==> src/rtl/alu_seq.sv <==
// alu_seq -- multi-cycle execute-stage ALU with a start/busy/done handshake.
//
// Single-cycle ops (ADD, SUB, AND, OR, XOR, NOR, SLTU, SLT and divide by zero)
// complete one cycle after start. MULU (shift-add) and DIVU/REMU (restoring
// division) iterate one bit per cycle and complete WIDTH+1 cycles after start.
//
// Ports:
//   clk    rising-edge clock
//   rst    synchronous active-high reset (also aborts an operation in flight)
//   start  one-cycle request, only sampled while idle
//   op1    operand A, captured when start is accepted
//   op2    operand B, captured when start is accepted
//   sel    4-bit operation code, captured when start is accepted
//   busy   high while a multi-cycle operation is in progress
//   done   one-cycle pulse; R_OP, R_HI and the flags are valid
//   R_OP   result low word / quotient (remainder for REMU)
//   R_HI   product high word / remainder (quotient for REMU); 0 otherwise
//   ZF     R_OP == 0
//   OF     signed overflow for ADD/SUB
//   DZ     divide by zero for DIVU/REMU
module alu_seq #(
    parameter int WIDTH      = 32,
    parameter bit MUL_DIV_EN = 1'b1
) (
    input  logic             clk,
    input  logic             rst,
    input  logic             start,
    input  logic [WIDTH-1:0] op1,
    input  logic [WIDTH-1:0] op2,
    input  logic [3:0]       sel,
    output logic             busy,
    output logic             done,
    output logic [WIDTH-1:0] R_OP,
    output logic [WIDTH-1:0] R_HI,
    output logic             ZF,
    output logic             OF,
    output logic             DZ
);
    localparam int CW = $clog2(WIDTH + 1);

    localparam logic [3:0] OP_AND  = 4'b0000;
    localparam logic [3:0] OP_OR   = 4'b0001;
    localparam logic [3:0] OP_ADD  = 4'b0010;
    localparam logic [3:0] OP_XOR  = 4'b0011;
    localparam logic [3:0] OP_SUB  = 4'b0110;
    localparam logic [3:0] OP_SLTU = 4'b0111;
    localparam logic [3:0] OP_MULU = 4'b1000;
    localparam logic [3:0] OP_DIVU = 4'b1001;
    localparam logic [3:0] OP_REMU = 4'b1010;
    localparam logic [3:0] OP_SLT  = 4'b1011;
    localparam logic [3:0] OP_NOR  = 4'b1100;

    typedef enum logic [1:0] {S_IDLE, S_MUL, S_DIV, S_FIN} state_t;

    state_t          state_reg, state_next;
    logic [CW-1:0]   cnt_reg, cnt_next;
    logic            done_reg, done_next;
    logic [WIDTH-1:0] r_op_reg, r_hi_reg;
    logic            zf_reg, of_reg, dz_reg;

    logic            load_out;
    logic [WIDTH-1:0] out_lo_next, out_hi_next;
    logic            of_next, dz_next;
    logic            start_mul, start_div, step_en;
    logic [WIDTH-1:0] fin_lo, fin_hi;

    // ---------------- single-cycle datapath ----------------
    logic [3:0]       op_eff;
    logic [WIDTH-1:0] add_res, sub_res, alu_lo, alu_hi;
    logic             alu_of, alu_dz;

    assign add_res = op1 + op2;
    assign sub_res = op1 - op2;

    // Without the iterative unit, the multiply/divide codes fall back to ADD.
    always_comb begin
        op_eff = sel;
        if (!MUL_DIV_EN && (sel == OP_MULU || sel == OP_DIVU || sel == OP_REMU))
            op_eff = OP_ADD;
    end

    always_comb begin
        alu_lo = add_res;
        alu_hi = '0;
        alu_of = 1'b0;
        alu_dz = 1'b0;
        case (op_eff)
            OP_SUB: begin
                alu_lo = sub_res;
                // Overflow test with B inverted: operands of differing sign.
                alu_of = (op1[WIDTH-1] != op2[WIDTH-1]) && (sub_res[WIDTH-1] != op1[WIDTH-1]);
            end
            OP_AND:  alu_lo = op1 & op2;
            OP_OR:   alu_lo = op1 | op2;
            OP_XOR:  alu_lo = op1 ^ op2;
            OP_NOR:  alu_lo = ~(op1 | op2);
            OP_SLTU: begin
                alu_lo    = '0;
                alu_lo[0] = (op1 < op2);
            end
            OP_SLT: begin
                alu_lo    = '0;
                alu_lo[0] = ($signed(op1) < $signed(op2));
            end
            // Only reached as single-cycle ops when the divisor is zero.
            OP_DIVU: begin
                alu_lo = '1;
                alu_hi = op1;
                alu_dz = 1'b1;
            end
            OP_REMU: begin
                alu_lo = op1;
                alu_hi = '1;
                alu_dz = 1'b1;
            end
            default: begin
                alu_lo = add_res;
                alu_of = (op1[WIDTH-1] == op2[WIDTH-1]) && (add_res[WIDTH-1] != op1[WIDTH-1]);
            end
        endcase
    end

    // ---------------- control FSM ----------------
    always_comb begin
        state_next  = state_reg;
        cnt_next    = cnt_reg;
        done_next   = 1'b0;
        load_out    = 1'b0;
        out_lo_next = alu_lo;
        out_hi_next = alu_hi;
        of_next     = alu_of;
        dz_next     = alu_dz;
        start_mul   = 1'b0;
        start_div   = 1'b0;
        step_en     = 1'b0;
        case (state_reg)
            S_IDLE: begin
                if (start) begin
                    if (MUL_DIV_EN && op_eff == OP_MULU) begin
                        start_mul  = 1'b1;
                        cnt_next   = CW'(WIDTH);
                        state_next = S_MUL;
                    end else if (MUL_DIV_EN && (op_eff == OP_DIVU || op_eff == OP_REMU)
                                 && op2 != '0) begin
                        start_div  = 1'b1;
                        cnt_next   = CW'(WIDTH);
                        state_next = S_DIV;
                    end else begin
                        load_out  = 1'b1;
                        done_next = 1'b1;
                    end
                end
            end
            // WIDTH-1 steps are registered here; the last step is folded
            // into FIN so the result lands exactly WIDTH+1 cycles after start.
            S_MUL, S_DIV: begin
                step_en  = 1'b1;
                cnt_next = cnt_reg - 1'b1;
                if (cnt_reg == CW'(2))
                    state_next = S_FIN;
            end
            S_FIN: begin
                load_out    = 1'b1;
                done_next   = 1'b1;
                out_lo_next = fin_lo;
                out_hi_next = fin_hi;
                of_next     = 1'b0;
                dz_next     = 1'b0;
                cnt_next    = '0;
                state_next  = S_IDLE;
            end
            default: state_next = S_IDLE;
        endcase
    end

    always_ff @(posedge clk) begin
        if (rst) begin
            state_reg <= S_IDLE;
            cnt_reg   <= '0;
            done_reg  <= 1'b0;
            r_op_reg  <= '0;
            r_hi_reg  <= '0;
            zf_reg    <= 1'b0;
            of_reg    <= 1'b0;
            dz_reg    <= 1'b0;
        end else begin
            state_reg <= state_next;
            cnt_reg   <= cnt_next;
            done_reg  <= done_next;
            if (load_out) begin
                r_op_reg <= out_lo_next;
                r_hi_reg <= out_hi_next;
                zf_reg   <= (out_lo_next == '0);
                of_reg   <= of_next;
                dz_reg   <= dz_next;
            end
        end
    end

    // ---------------- iterative multiply / divide unit ----------------
    generate
        if (MUL_DIV_EN) begin : g_md
            // hi/lo form one 2*WIDTH shift register: product high:low for
            // multiply, remainder:dividend(->quotient) for divide.
            logic [WIDTH-1:0] hi_reg, lo_reg, dvs_reg;
            logic             div_reg, rem_reg;
            logic [WIDTH:0]   mul_sum, div_sh;
            logic             div_ge;
            logic [WIDTH-1:0] nxt_hi, nxt_lo;

            always_comb begin
                mul_sum = {1'b0, hi_reg} + (lo_reg[0] ? {1'b0, dvs_reg} : '0);
                div_sh  = {hi_reg, lo_reg[WIDTH-1]};
                div_ge  = (div_sh >= {1'b0, dvs_reg});
                if (div_reg) begin
                    // The true difference is below the divisor, so W bits suffice.
                    nxt_hi = div_ge ? (div_sh[WIDTH-1:0] - dvs_reg) : div_sh[WIDTH-1:0];
                    nxt_lo = {lo_reg[WIDTH-2:0], div_ge};
                end else begin
                    nxt_hi = mul_sum[WIDTH:1];
                    nxt_lo = {mul_sum[0], lo_reg[WIDTH-1:1]};
                end
            end

            always_ff @(posedge clk) begin
                if (rst) begin
                    hi_reg  <= '0;
                    lo_reg  <= '0;
                    dvs_reg <= '0;
                    div_reg <= 1'b0;
                    rem_reg <= 1'b0;
                end else if (start_mul || start_div) begin
                    hi_reg  <= '0;
                    lo_reg  <= op1;
                    dvs_reg <= op2;
                    div_reg <= start_div;
                    rem_reg <= start_div && (sel == OP_REMU);
                end else if (step_en) begin
                    hi_reg <= nxt_hi;
                    lo_reg <= nxt_lo;
                end
            end

            assign fin_lo = rem_reg ? nxt_hi : nxt_lo;
            assign fin_hi = rem_reg ? nxt_lo : nxt_hi;
        end else begin : g_no_md
            assign fin_lo = '0;
            assign fin_hi = '0;
        end
    endgenerate

    assign busy = (state_reg != S_IDLE);
    assign done = done_reg;
    assign R_OP = r_op_reg;
    assign R_HI = r_hi_reg;
    assign ZF   = zf_reg;
    assign OF   = of_reg;
    assign DZ   = dz_reg;

endmodule

==> config.mk <==
export PLATFORM = ihp-sg13g2
export DESIGN_NAME = alu_seq
export DESIGN_NICKNAME = d
export VERILOG_FILES = /design/src/rtl/alu_seq.sv
export SDC_FILE = /design/constraint.sdc
export NUM_CORES = 1
export LEC_CHECK = 0
export ABC_CLOCK_PERIOD_IN_PS = 3200
export BUFFER_PORTS_ARGS = -buffer_cell sg13g2_buf_4
export CORE_MARGIN = 20
export CORE_UTILIZATION = 47
export CTS_CLUSTER_SIZE = 5
export DETAILED_ROUTE_END_ITERATION = 10
export GPL_TIMING_DRIVEN = 0
export PLACE_DENSITY_LB_ADDON = 0.12
export RECOVER_POWER = 100
export SLEW_MARGIN = 20
export SYNTH_ARGS = -nofsm -noshare
export SYNTH_HDL_FRONTEND = slang
export SYNTH_SLANG_ARGS = --single-unit
export TNS_END_PERCENT = 5
==> constraint.sdc <==
create_clock -name clk -period 3.2 [get_ports clk]
set_input_delay 0.16 -clock clk [delete_from_list [all_inputs] [get_ports clk]]
set_output_delay 0.16 -clock clk [all_outputs]
set_load 0.01 [all_outputs]
==> impl_metrics.tcl, run 1 <==
set metrics [dict create \
    status "complete, but fails checks" \
    violations "fanout limit, setup timing" \
    area_growth_pct 19.7 \
    wl_um 146000 \
    p_sw_share_pct 27.1 \
    p_sw_mw 2.25 \
    insertion_delay_ns 0.30 \
    synth_cell_type_count 37 \
    arrival_ns 3.98 \
    antenna_found_initial 1 \
    power_mw 8.31 \
    ant_nets 0 \
    synth_common_cells "nand2_1, nor2_1, a21oi_1" \
    leakage_nw 2320 \
    critical-path-max-stage-delay_ns 0.32 \
    slew_violations 0 \
    nFillCells 4779 \
    die_h_um 325 \
    crit_type "input pin to register" \
    grt_pass1_wl_um 206000 \
    die_area_um2 105000 \
    grt_usage_pct 17.5 \
    synth_compound_area_share_pct 24.5 \
    drc 0 \
    utilization_pct 57.3 \
    cts_buffers 49 \
    yosys-top-cells-area "dfrbpq_1, a21oi_1, nand2_1" \
    crit_required_ns 3.37 \
    syn_area_um2 38100 \
    relSlewSlack_pct 76.1 \
    synth_top_area_share_pct 22.4 \
    multiInputGateArea_um2 25500 \
    clkPwrFrac_pct 38.3 \
    seq_area_um2 8530 \
    startpoint_type "input pin" \
    wire_per_inst_um 36.9 \
    tap_cells 0 \
    avgViaCountPerCell 7.06 \
    grt_pass1_vias 25800 \
    dp_slack_ns -2.53 \
    end_kind "register" \
    drt_iter0_drc 3063 \
    io_pins 140 \
    h-tree-depth 5 \
    yosys.area_share.xor_xnor_pct 5.99 \
    finalWorstSetupSlack_ns -0.618 \
    synth_comb_area_leader "simple AND/OR/NAND/NOR gates" \
    skew_ns 0.00665 \
    min_period_ns 3.82 \
    setup_tns_ns -4.81 \
    fp.coreArea_um2 79500 \
    dieWidth_um 325 \
    yosys.area_share.simple_pct 32.3 \
    tightestPinTransition_ns 0.600 \
    ys_warn_count 1 \
    crit_chain "buf_1, buf_1, buf_1, nor4_1, nand4_1, nor2_1, a21oi_1, o21ai_1, buf_1, nor2b_1, buf_1, buf_1, or2_1, buf_2, buf_2, nand4_1, a21oi_1, o21ai_1, o21ai_1, nand4_1, nor4_2, nand4_1, o21ai_1" \
    seq_power_share_pct 37.1 \
    cts_tree "done" \
    initial_core_util_pct 47.9 \
    hold_buffers 0 \
    syn_inst 3327 \
    place_congestion 0.599 \
    cp_max_fo 8 \
    fp-row-count 74 \
    hold_violations 0 \
    nNetsFinal 4021 \
    combinationalPowerShare_pct 24.6 \
    clkSlewWorstSetupHoldPaths_ns 0.02 \
    rsz0062_at_grt "yes" \
    detailed_place_hpwl_um 122000 \
    ys.flop_type "dfrbpq_1" \
    grt.overflow.total 0 \
    ir_worst_vdd_mv 8.68 \
    drv_fanout 1 \
    io_buffer_count 89 \
    power.density_nw_per_um2 182 \
    critPathMostFrequentCell "buf_1" \
    grt_start_max_net_pins 17 \
    setup_violations 41 \
    cts-root-buf "buf_16" \
    seq_area_frac_synth_pct 22.4 \
    synth.most_common_cell "nand2_1" \
    synth_top_area_cell "dfrbpq_1" \
    fmax_mhz 262 \
    ys_ff_latch 174 \
    clockBufferDepth 3 \
    drive_gt1_share_pct 7.29 \
    cts_num_sinks 174 \
    maxCapViolCount 0 \
    p_int_mw 6.05 \
    syn_avg_cell_area_um2 11.4 \
    finalCritPeriodShare_pct 119 \
    hp-class "input pin to register" \
    vias 28000 \
    firstDrtPassIters 5 \
    cp_slowest_cell "nor4_1" \
    diodes 0 \
    synthMuxAreaShare_pct 3.73 \
]
-- power groups by stage --
stage	Combinational, mW	Sequential (mW)	Clock, mW
floorplan	1.16	3.10	0
global placement	1.69	3.10	0
detailed placement	1.82	3.10	0
CTS	1.95	3.08	3.17
global route	2.16	3.09	3.28
finish	2.04	3.08	3.18
-- stage by stage --
stage / cells / hold slack, ns / area [µm²]
finish: 3962 / 0.127 / 45600
global route: 3962 / 0.126 / 45600
global placement: 3589 / 0.289 / 40600
CTS: 3936 / 0.107 / 45600
floorplan: 3500 / 0.278 / 39300
detailed placement: 3846 / 0.291 / 42500
-- repair_timing --
item                       4_1_cts  5_1_grt
gates resized for setup        116       33
pin swaps                       35       43
setup buffers                   31       31
hold endpoints to repair         0        0
setup endpoints to repair      101       88
-- layout by cell type (no fill, tap or decap), drive strengths merged, types with 8 or more instances in the layout --
master	count
nand4	37
nand2	415
or2	50
and2	80
a22oi	91
tiehi	174
mux2	72
nand3b	20
o21ai	311
or4	8
nor4	31
a21o	49
inv	124
nor2b	88
and4	13
dlygate4sd2	33
xnor2	121
or3	14
xor2	36
buf	835
nor2	406
nor3	93
a221oi	101
and3	29
dfrbpq	174
nand3	79
a21oi	377
nand2b	98
-- metal layers --
| layer | GRT usage, % | wire [µm] | vias up |
|---|---|---|---|
| Metal5 | 0 | 687 | - |
| Metal4 | 5.27 | 25100 | 120 |
| Metal3 | 26.4 | 61600 | 2345 |
| Metal2 | 40.2 | 59000 | 12900 |
| Metal1 | - | - | 12600 |
-- critical path, delay by kind of cell --
kind                   cells  cell delay [ns]
buffers and inverters      8             1.24
AND/OR/NAND/NOR            9             1.84
AO/OA/AOI/OAI              6             0.72
-- cell type report --
cell class                      count  area share, %
Clock buffer                       49           4.88
Sequential cell                   174           18.7
Tie cell                          174           2.77
Timing Repair Buffer              408           8.25
Multi-Input combinational cell   2622           56.0
Clock inverter                     14          0.167
Buffer                            411           7.88
Inverter                          110           1.33
-- path summary, 6_finish.rpt --
path	start	to	slack, ns	cells past startpoint
worst max-delay path	op2[14]	ZF	-0.62	23
worst min-delay path	op2[13]	g_md.dvs_reg[13]	0.13	3
worst max register to register	g_md.dvs_reg[0]	ZF	-0.61	20
worst min register to register	R_OP[29]	R_OP[29]	0.29	2
-- kinds of logic (layout without fill, tap and decap cells) --
| family | after synthesis | after routing |
|---|---|---|
| AND/OR/NAND/NOR | 1461 | 1461 |
| AO/OA/AOI/OAI | 929 | 929 |
| other | 1 | 174 |
| buffers and inverters | 530 | 992 |
| multiplexers | 75 | 75 |
| flip-flops | 174 | 174 |
| XOR/XNOR | 157 | 157 |
No activity file was read; power rests on OpenSTA's default activity.
==> run 2, diff against run 1 <==
--- a/config.mk
+++ b/config.mk
@@ -12,8 +12,9 @@
 export CTS_CLUSTER_SIZE = 5
 export DETAILED_ROUTE_END_ITERATION = 10
 export GPL_TIMING_DRIVEN = 0
+export MAX_ROUTING_LAYER = Metal4
 export PLACE_DENSITY_LB_ADDON = 0.12
-export RECOVER_POWER = 100
+export RECOVER_POWER = 25
 export SLEW_MARGIN = 20
 export SYNTH_ARGS = -nofsm -noshare
 export SYNTH_HDL_FRONTEND = slang
==> run 2 against run 1 <==
Effect of this change:
- the flow still finishes with violations (fanout limit, setup timing)
- largest cell class unchanged
- clock power barely moved
- total power increased by 0.16%
- highest routed layer is now Metal4
- die area is the same
==> impl_metrics.tcl, run 2 (synthesis results as in run 1) <==
set metrics [dict create \
    end_kind "register" \
    rsz0062_at_grt "yes" \
    slew_violations 0 \
    drt_iter0_drc 2936 \
    dp_slack_ns -2.53 \
    firstDrtPassIters 5 \
    finalWorstSetupSlack_ns -0.604 \
    min_from "op2[13]" \
    final_common_cell "buf_1" \
    cts_tree "done" \
    setup_tns_ns -4.77 \
    finalCritPeriodShare_pct 119 \
    tightestPinTransition_ns 0.634 \
    wl_um 146000 \
    dieWidth_um 325 \
    fp-row-count 74 \
    drive_gt1_share_pct 7.97 \
    cts_buffers 49 \
    ant_nets 0 \
    arrival_ns 3.97 \
    leakage_nw 2320 \
    drv_fanout 1 \
    drc 0 \
    area_growth_pct 20.0 \
    r2r_start "g_md.hi_reg[5]" \
    grt_start_max_net_pins 17 \
    hold_violations 0 \
    maxCapViolCount 0 \
    hold_buffers 0 \
    clockBufferDepth 3 \
    grt_pass1_vias 25900 \
    clkSlewWorstSetupHoldPaths_ns 0.02 \
    ir_worst_vdd_mv 8.74 \
    tap_cells 0 \
    crit_type "register to register" \
    place_congestion 0.752 \
    seq_area_um2 8530 \
    startpoint_type "register" \
    grt.overflow.total 0 \
    detailed_place_hpwl_um 122000 \
    cts_num_sinks 174 \
    grt_pass1_wl_um 206000 \
    skew_ns 0.00647 \
    io_buffer_count 89 \
    r2r_end "ZF" \
    cp_slowest_cell "nand4_1" \
    die_h_um 325 \
    vias 28000 \
    h-tree-depth 5 \
    antenna_found_initial 0 \
    fp.coreArea_um2 79500 \
    violations "fanout limit, setup timing" \
    r2r_setup_slack_ns -0.60 \
    initial_core_util_pct 47.9 \
    grt_usage_pct 24.2 \
    insertion_delay_ns 0.30 \
    nFillCells 4767 \
    power.density_nw_per_um2 182 \
    crit_chain "buf_8, xnor2_1, and4_1, nand2b_1, a221oi_1, o21ai_1, buf_2, buf_1, buf_1, a21o_1, a221oi_1, nor3_1, nor4_1, a221oi_1, and3_1, o21ai_1, nand4_1, or4_1, nor4_2, nand4_1, o21ai_1" \
    die_area_um2 105000 \
    status "complete, but fails checks" \
    cts-root-buf "buf_16" \
    relSlewSlack_pct 74.7 \
    holdPathStages 3 \
    power_mw 8.32 \
    crit_family "simple AND/OR/NAND/NOR gates" \
    min_period_ns 3.80 \
    avgViaCountPerCell 7.06 \
    crit_required_ns 3.37 \
    fmax_mhz 263 \
    mostFrequentLayoutCells "buf_1, nand2_1, nor2_1" \
    io_pins 140 \
    wire_per_inst_um 36.9 \
    hold_end "g_md.dvs_reg[13]" \
    cp_max_fo 8 \
    path_buf_inv 4 \
    critical-path-max-stage-delay_ns 0.35 \
    setup_violations 45 \
    diodes 0 \
    multiInputGateArea_um2 25500 \
    worst-r2r-cell-count 21 \
    nNetsFinal 4024 \
    hp-class "input pin to register" \
]
==> run 2: power by group <==
part / internal, mW / switching (mW)
clock network: 2.23 / 0.948
registers: 3.05 / 0.0335
logic: 0.776 / 1.28
total: 6.06 / 2.26
==> run 2: what timing repair did <==
action	4_1_cts	5_1_grt
pin swaps	35	44
setup buffers	31	35
resized for setup	116	28
setup endpoints to repair	101	87
==> run 2: worst max path at each step <==
stage | from | endpoint | slack (ns) | cells after the start
2_1_floorplan | g_md.dvs_reg[3] | ZF | 0.40 | 22
4_1_cts | g_md.lo_reg[31] | ZF | -0.44 | 24
3_3_place_gp | g_md.lo_reg[31] | ZF | -0.86 | 23
5_1_grt | g_md.dvs_reg[0] | ZF | -0.69 | 21
3_5_place_dp | g_md.lo_reg[0] | ZF | -2.53 | 28
6_report | g_md.hi_reg[5] | ZF | -0.60 | 21
==> run 2: tightest hold or removal path, stage by stage <==
cell and delay, ns:
buf_2 0.07, nand2_1 0.08, a21oi_1 0.09
==> run 2: layout make-up <==
type / instances / share of cell area, %
Tie cell: 174 / 2.77
Clock buffer: 49 / 4.87
Clock inverter: 14 / 0.167
Timing Repair Buffer: 412 / 8.49
Inverter: 110 / 1.33
Multi-Input combinational cell: 2622 / 55.8
Buffer: 410 / 7.88
Sequential cell: 174 / 18.7
==> run 2: layer usage <==
layer / wire, µm / global-route usage (%) / vias to the layer above
Metal1: - / - / 12600
Metal2: 59900 / 39.9 / 13000
Metal3: 62200 / 26.4 / 2388
Metal4: 24300 / 5.57 / 0
Metal5: 0 / - / -
==> run 2: through the flow <==
step / util (%) / hold WS, ns / instance area, µm² / cells
2_1_floorplan: - / 0.278 / 39300 / 3500
3_3_place_gp: 51.1 / 0.289 / 40600 / 3589
3_5_place_dp: 53.4 / 0.291 / 42500 / 3846
4_1_cts: 57.3 / 0.107 / 45600 / 3936
5_1_grt: 57.5 / 0.126 / 45700 / 3965
6_report: 57.5 / 0.138 / 45700 / 3965
==> run 3, diff against run 2 <==
--- a/config.mk
+++ b/config.mk
@@ -7,6 +7,8 @@
 export LEC_CHECK = 0
 export ABC_CLOCK_PERIOD_IN_PS = 3200
 export BUFFER_PORTS_ARGS = -buffer_cell sg13g2_buf_4
+export CELL_PAD_IN_SITES_DETAIL_PLACEMENT = 0
+export CELL_PAD_IN_SITES_GLOBAL_PLACEMENT = 1
 export CORE_MARGIN = 20
 export CORE_UTILIZATION = 47
 export CTS_CLUSTER_SIZE = 5
==> run 3 against run 2 <==
Effect of this change:
- the flow still finishes with violations (fanout limit, setup timing)
- routed wire length is 0.76% higher
- design area is 0.53% higher
- maximum frequency is 1.2% lower
- clock power is 2% lower
- first-iteration DRC count is 6.9% lower
- setup slack worse by 0.045 ns
- combinational power is 2% higher
- sequential share of layout area is 0.098 points lower
- final cell count is 0.25% higher
- largest power group unchanged
==> impl_metrics.tcl, run 3 (synthesis results as in run 1) <==
set metrics [dict create \
    status "complete, but fails checks" \
    violations "fanout limit, setup timing" \
    wire_per_inst_um 37.1 \
    io_pins 140 \
    grt.overflow.total 0 \
    fp.coreArea_um2 79500 \
    cp_max_fo 8 \
    clkSlewWorstSetupHoldPaths_ns 0.02 \
    grt.busiest_layer "Metal2" \
    slew_violations 0 \
    end_kind "register" \
    wl_um 147000 \
    diodes 0 \
    metal4_usage_pct 3.82 \
    crit_type "register to register" \
    place_congestion 0.710 \
    final_common_cell "buf_1" \
    avgViaCountPerCell 7.01 \
    skew_ns 0.0103 \
    io_buffer_count 89 \
    finalCritPeriodShare_pct 120 \
    min_period_ns 3.85 \
    maxCapViolCount 0 \
    tightestPinTransition_ns 0.617 \
    use_metal3_pct 27.0 \
    whs_ns 0.119 \
    fmax_mhz 260 \
    cts_buffers 49 \
    drt_iter0_drc 2732 \
    die_h_um 325 \
    die_area_um2 105000 \
    drc 0 \
    drv_fanout 1 \
    cts-root-buf "buf_16" \
    ant_nets 0 \
    initial_core_util_pct 47.9 \
    arrival_ns 4.01 \
    grt_util_metal2_pct 41.9 \
    grt_usage_pct 24.4 \
    grt_pass1_vias 25900 \
    tap_cells 0 \
    finalWorstSetupSlack_ns -0.650 \
    clockBufferDepth 3 \
    nNetsFinal 4034 \
    hp-class "input pin to register" \
    fp-row-count 74 \
    grt_start_max_net_pins 17 \
    cts_num_sinks 174 \
    cts_tree "done" \
    antenna_found_initial 0 \
    design_area_um2 45900 \
    detailed_place_hpwl_um 124000 \
    dieWidth_um 325 \
    setup_tns_ns -2.22 \
    crit_required_ns 3.36 \
    rsz0062_at_grt "yes" \
    firstDrtPassIters 6 \
    power.density_nw_per_um2 181 \
    area_growth_pct 20.6 \
    grt_pass1_wl_um 208000 \
    mostFrequentLayoutCells "buf_1, nand2_1, nor2_1" \
    ir_worst_vdd_mv 7.75 \
    power_mw 8.30 \
    h-tree-depth 5 \
    drive_gt1_share_pct 8.30 \
    hold_violations 0 \
    vias 27900 \
    startpoint_type "register" \
    relSlewSlack_pct 75.4 \
    insertion_delay_ns 0.30 \
    placed_area_um2 42500 \
    setup_violations 18 \
    leakage_nw 2300 \
]
==> run 3: changes by cell type in the layout (fill, tap and decap cells not counted), sizes merged <==
cell,change
buf,+8
dlygate4sd2,+2
==> run 3: worst paths after layout <==
check / end / startpoint / cells past startpoint / slack [ns]
worst max register to register: ZF / g_md.hi_reg[0] / 23 / -0.65
worst max-delay path: ZF / g_md.hi_reg[0] / 23 / -0.65
worst min-delay path: g_md.dvs_reg[0] / op2[0] / 3 / 0.12
worst min register to register: R_OP[6] / R_OP[6] / 2 / 0.29
==> run 3: stage by stage <==
stage | util, % | std cells | worst slack, ns
detailed placement | 53.4 | 3846 | -2.60
finish | 57.8 | 3975 | -0.650
CTS | 57.8 | 3969 | -0.481
floorplan | - | 3500 | 0.401
global placement | 51.1 | 3589 | -0.917
global route | 57.8 | 3975 | -0.678
==> run 3: final cells by class <==
class,count,area (µm²)
repair buffers,418,3890
plain buffers,414,3760
fillers,4753,33600
inverters,110,606
multi-input cells,2622,25600
tie cells,174,1260
flip-flops and latches,174,8530
clock inverters,14,76.2
clock buffers,49,2220
==> run 3: worst max-delay path: stages (launching register included) <==
cell and delay [ns]:
dfrbpq_1 0.17, buf_4 0.10, inv_1 0.11, o21ai_1 0.09, buf_2 0.13, nand3_1 0.07
a221oi_1 0.33, o21ai_1 0.17, buf_2 0.13, a21o_2 0.16, o21ai_1 0.05, nand4_1 0.17
buf_4 0.13, buf_8 0.08, buf_16 0.08, a221oi_1 0.31, mux2_1 0.20, nand4_1 0.13
nand2b_1 0.22, nor4_1 0.16, nand4_1 0.17, nor4_2 0.23, nand4_1 0.17, o21ai_1 0.14
==> run 3: routing by layer <==
layer / share of wire [%] / routed length [µm]
Metal4: 15 / 21900
Metal2: 42 / 62100
Metal5: 0 / 0
Metal3: 43 / 63500
==> run 3: what timing repair did <==
item / CTS / global route
pin swaps: 52 / 41
resized for setup: 130 / 46
endpoints found under the setup margin: 108 / 77
hold buffers: 0 / 0
setup buffers: 62 / 34
==> run 3: where the power goes <==
| group | total, mW | switching [mW] | internal, mW |
|---|---|---|---|
| Combinational | 2.09 | 1.28 | 0.802 |
| Sequential | 3.09 | 0.0357 | 3.05 |
| Clock | 3.13 | 0.899 | 2.23 |
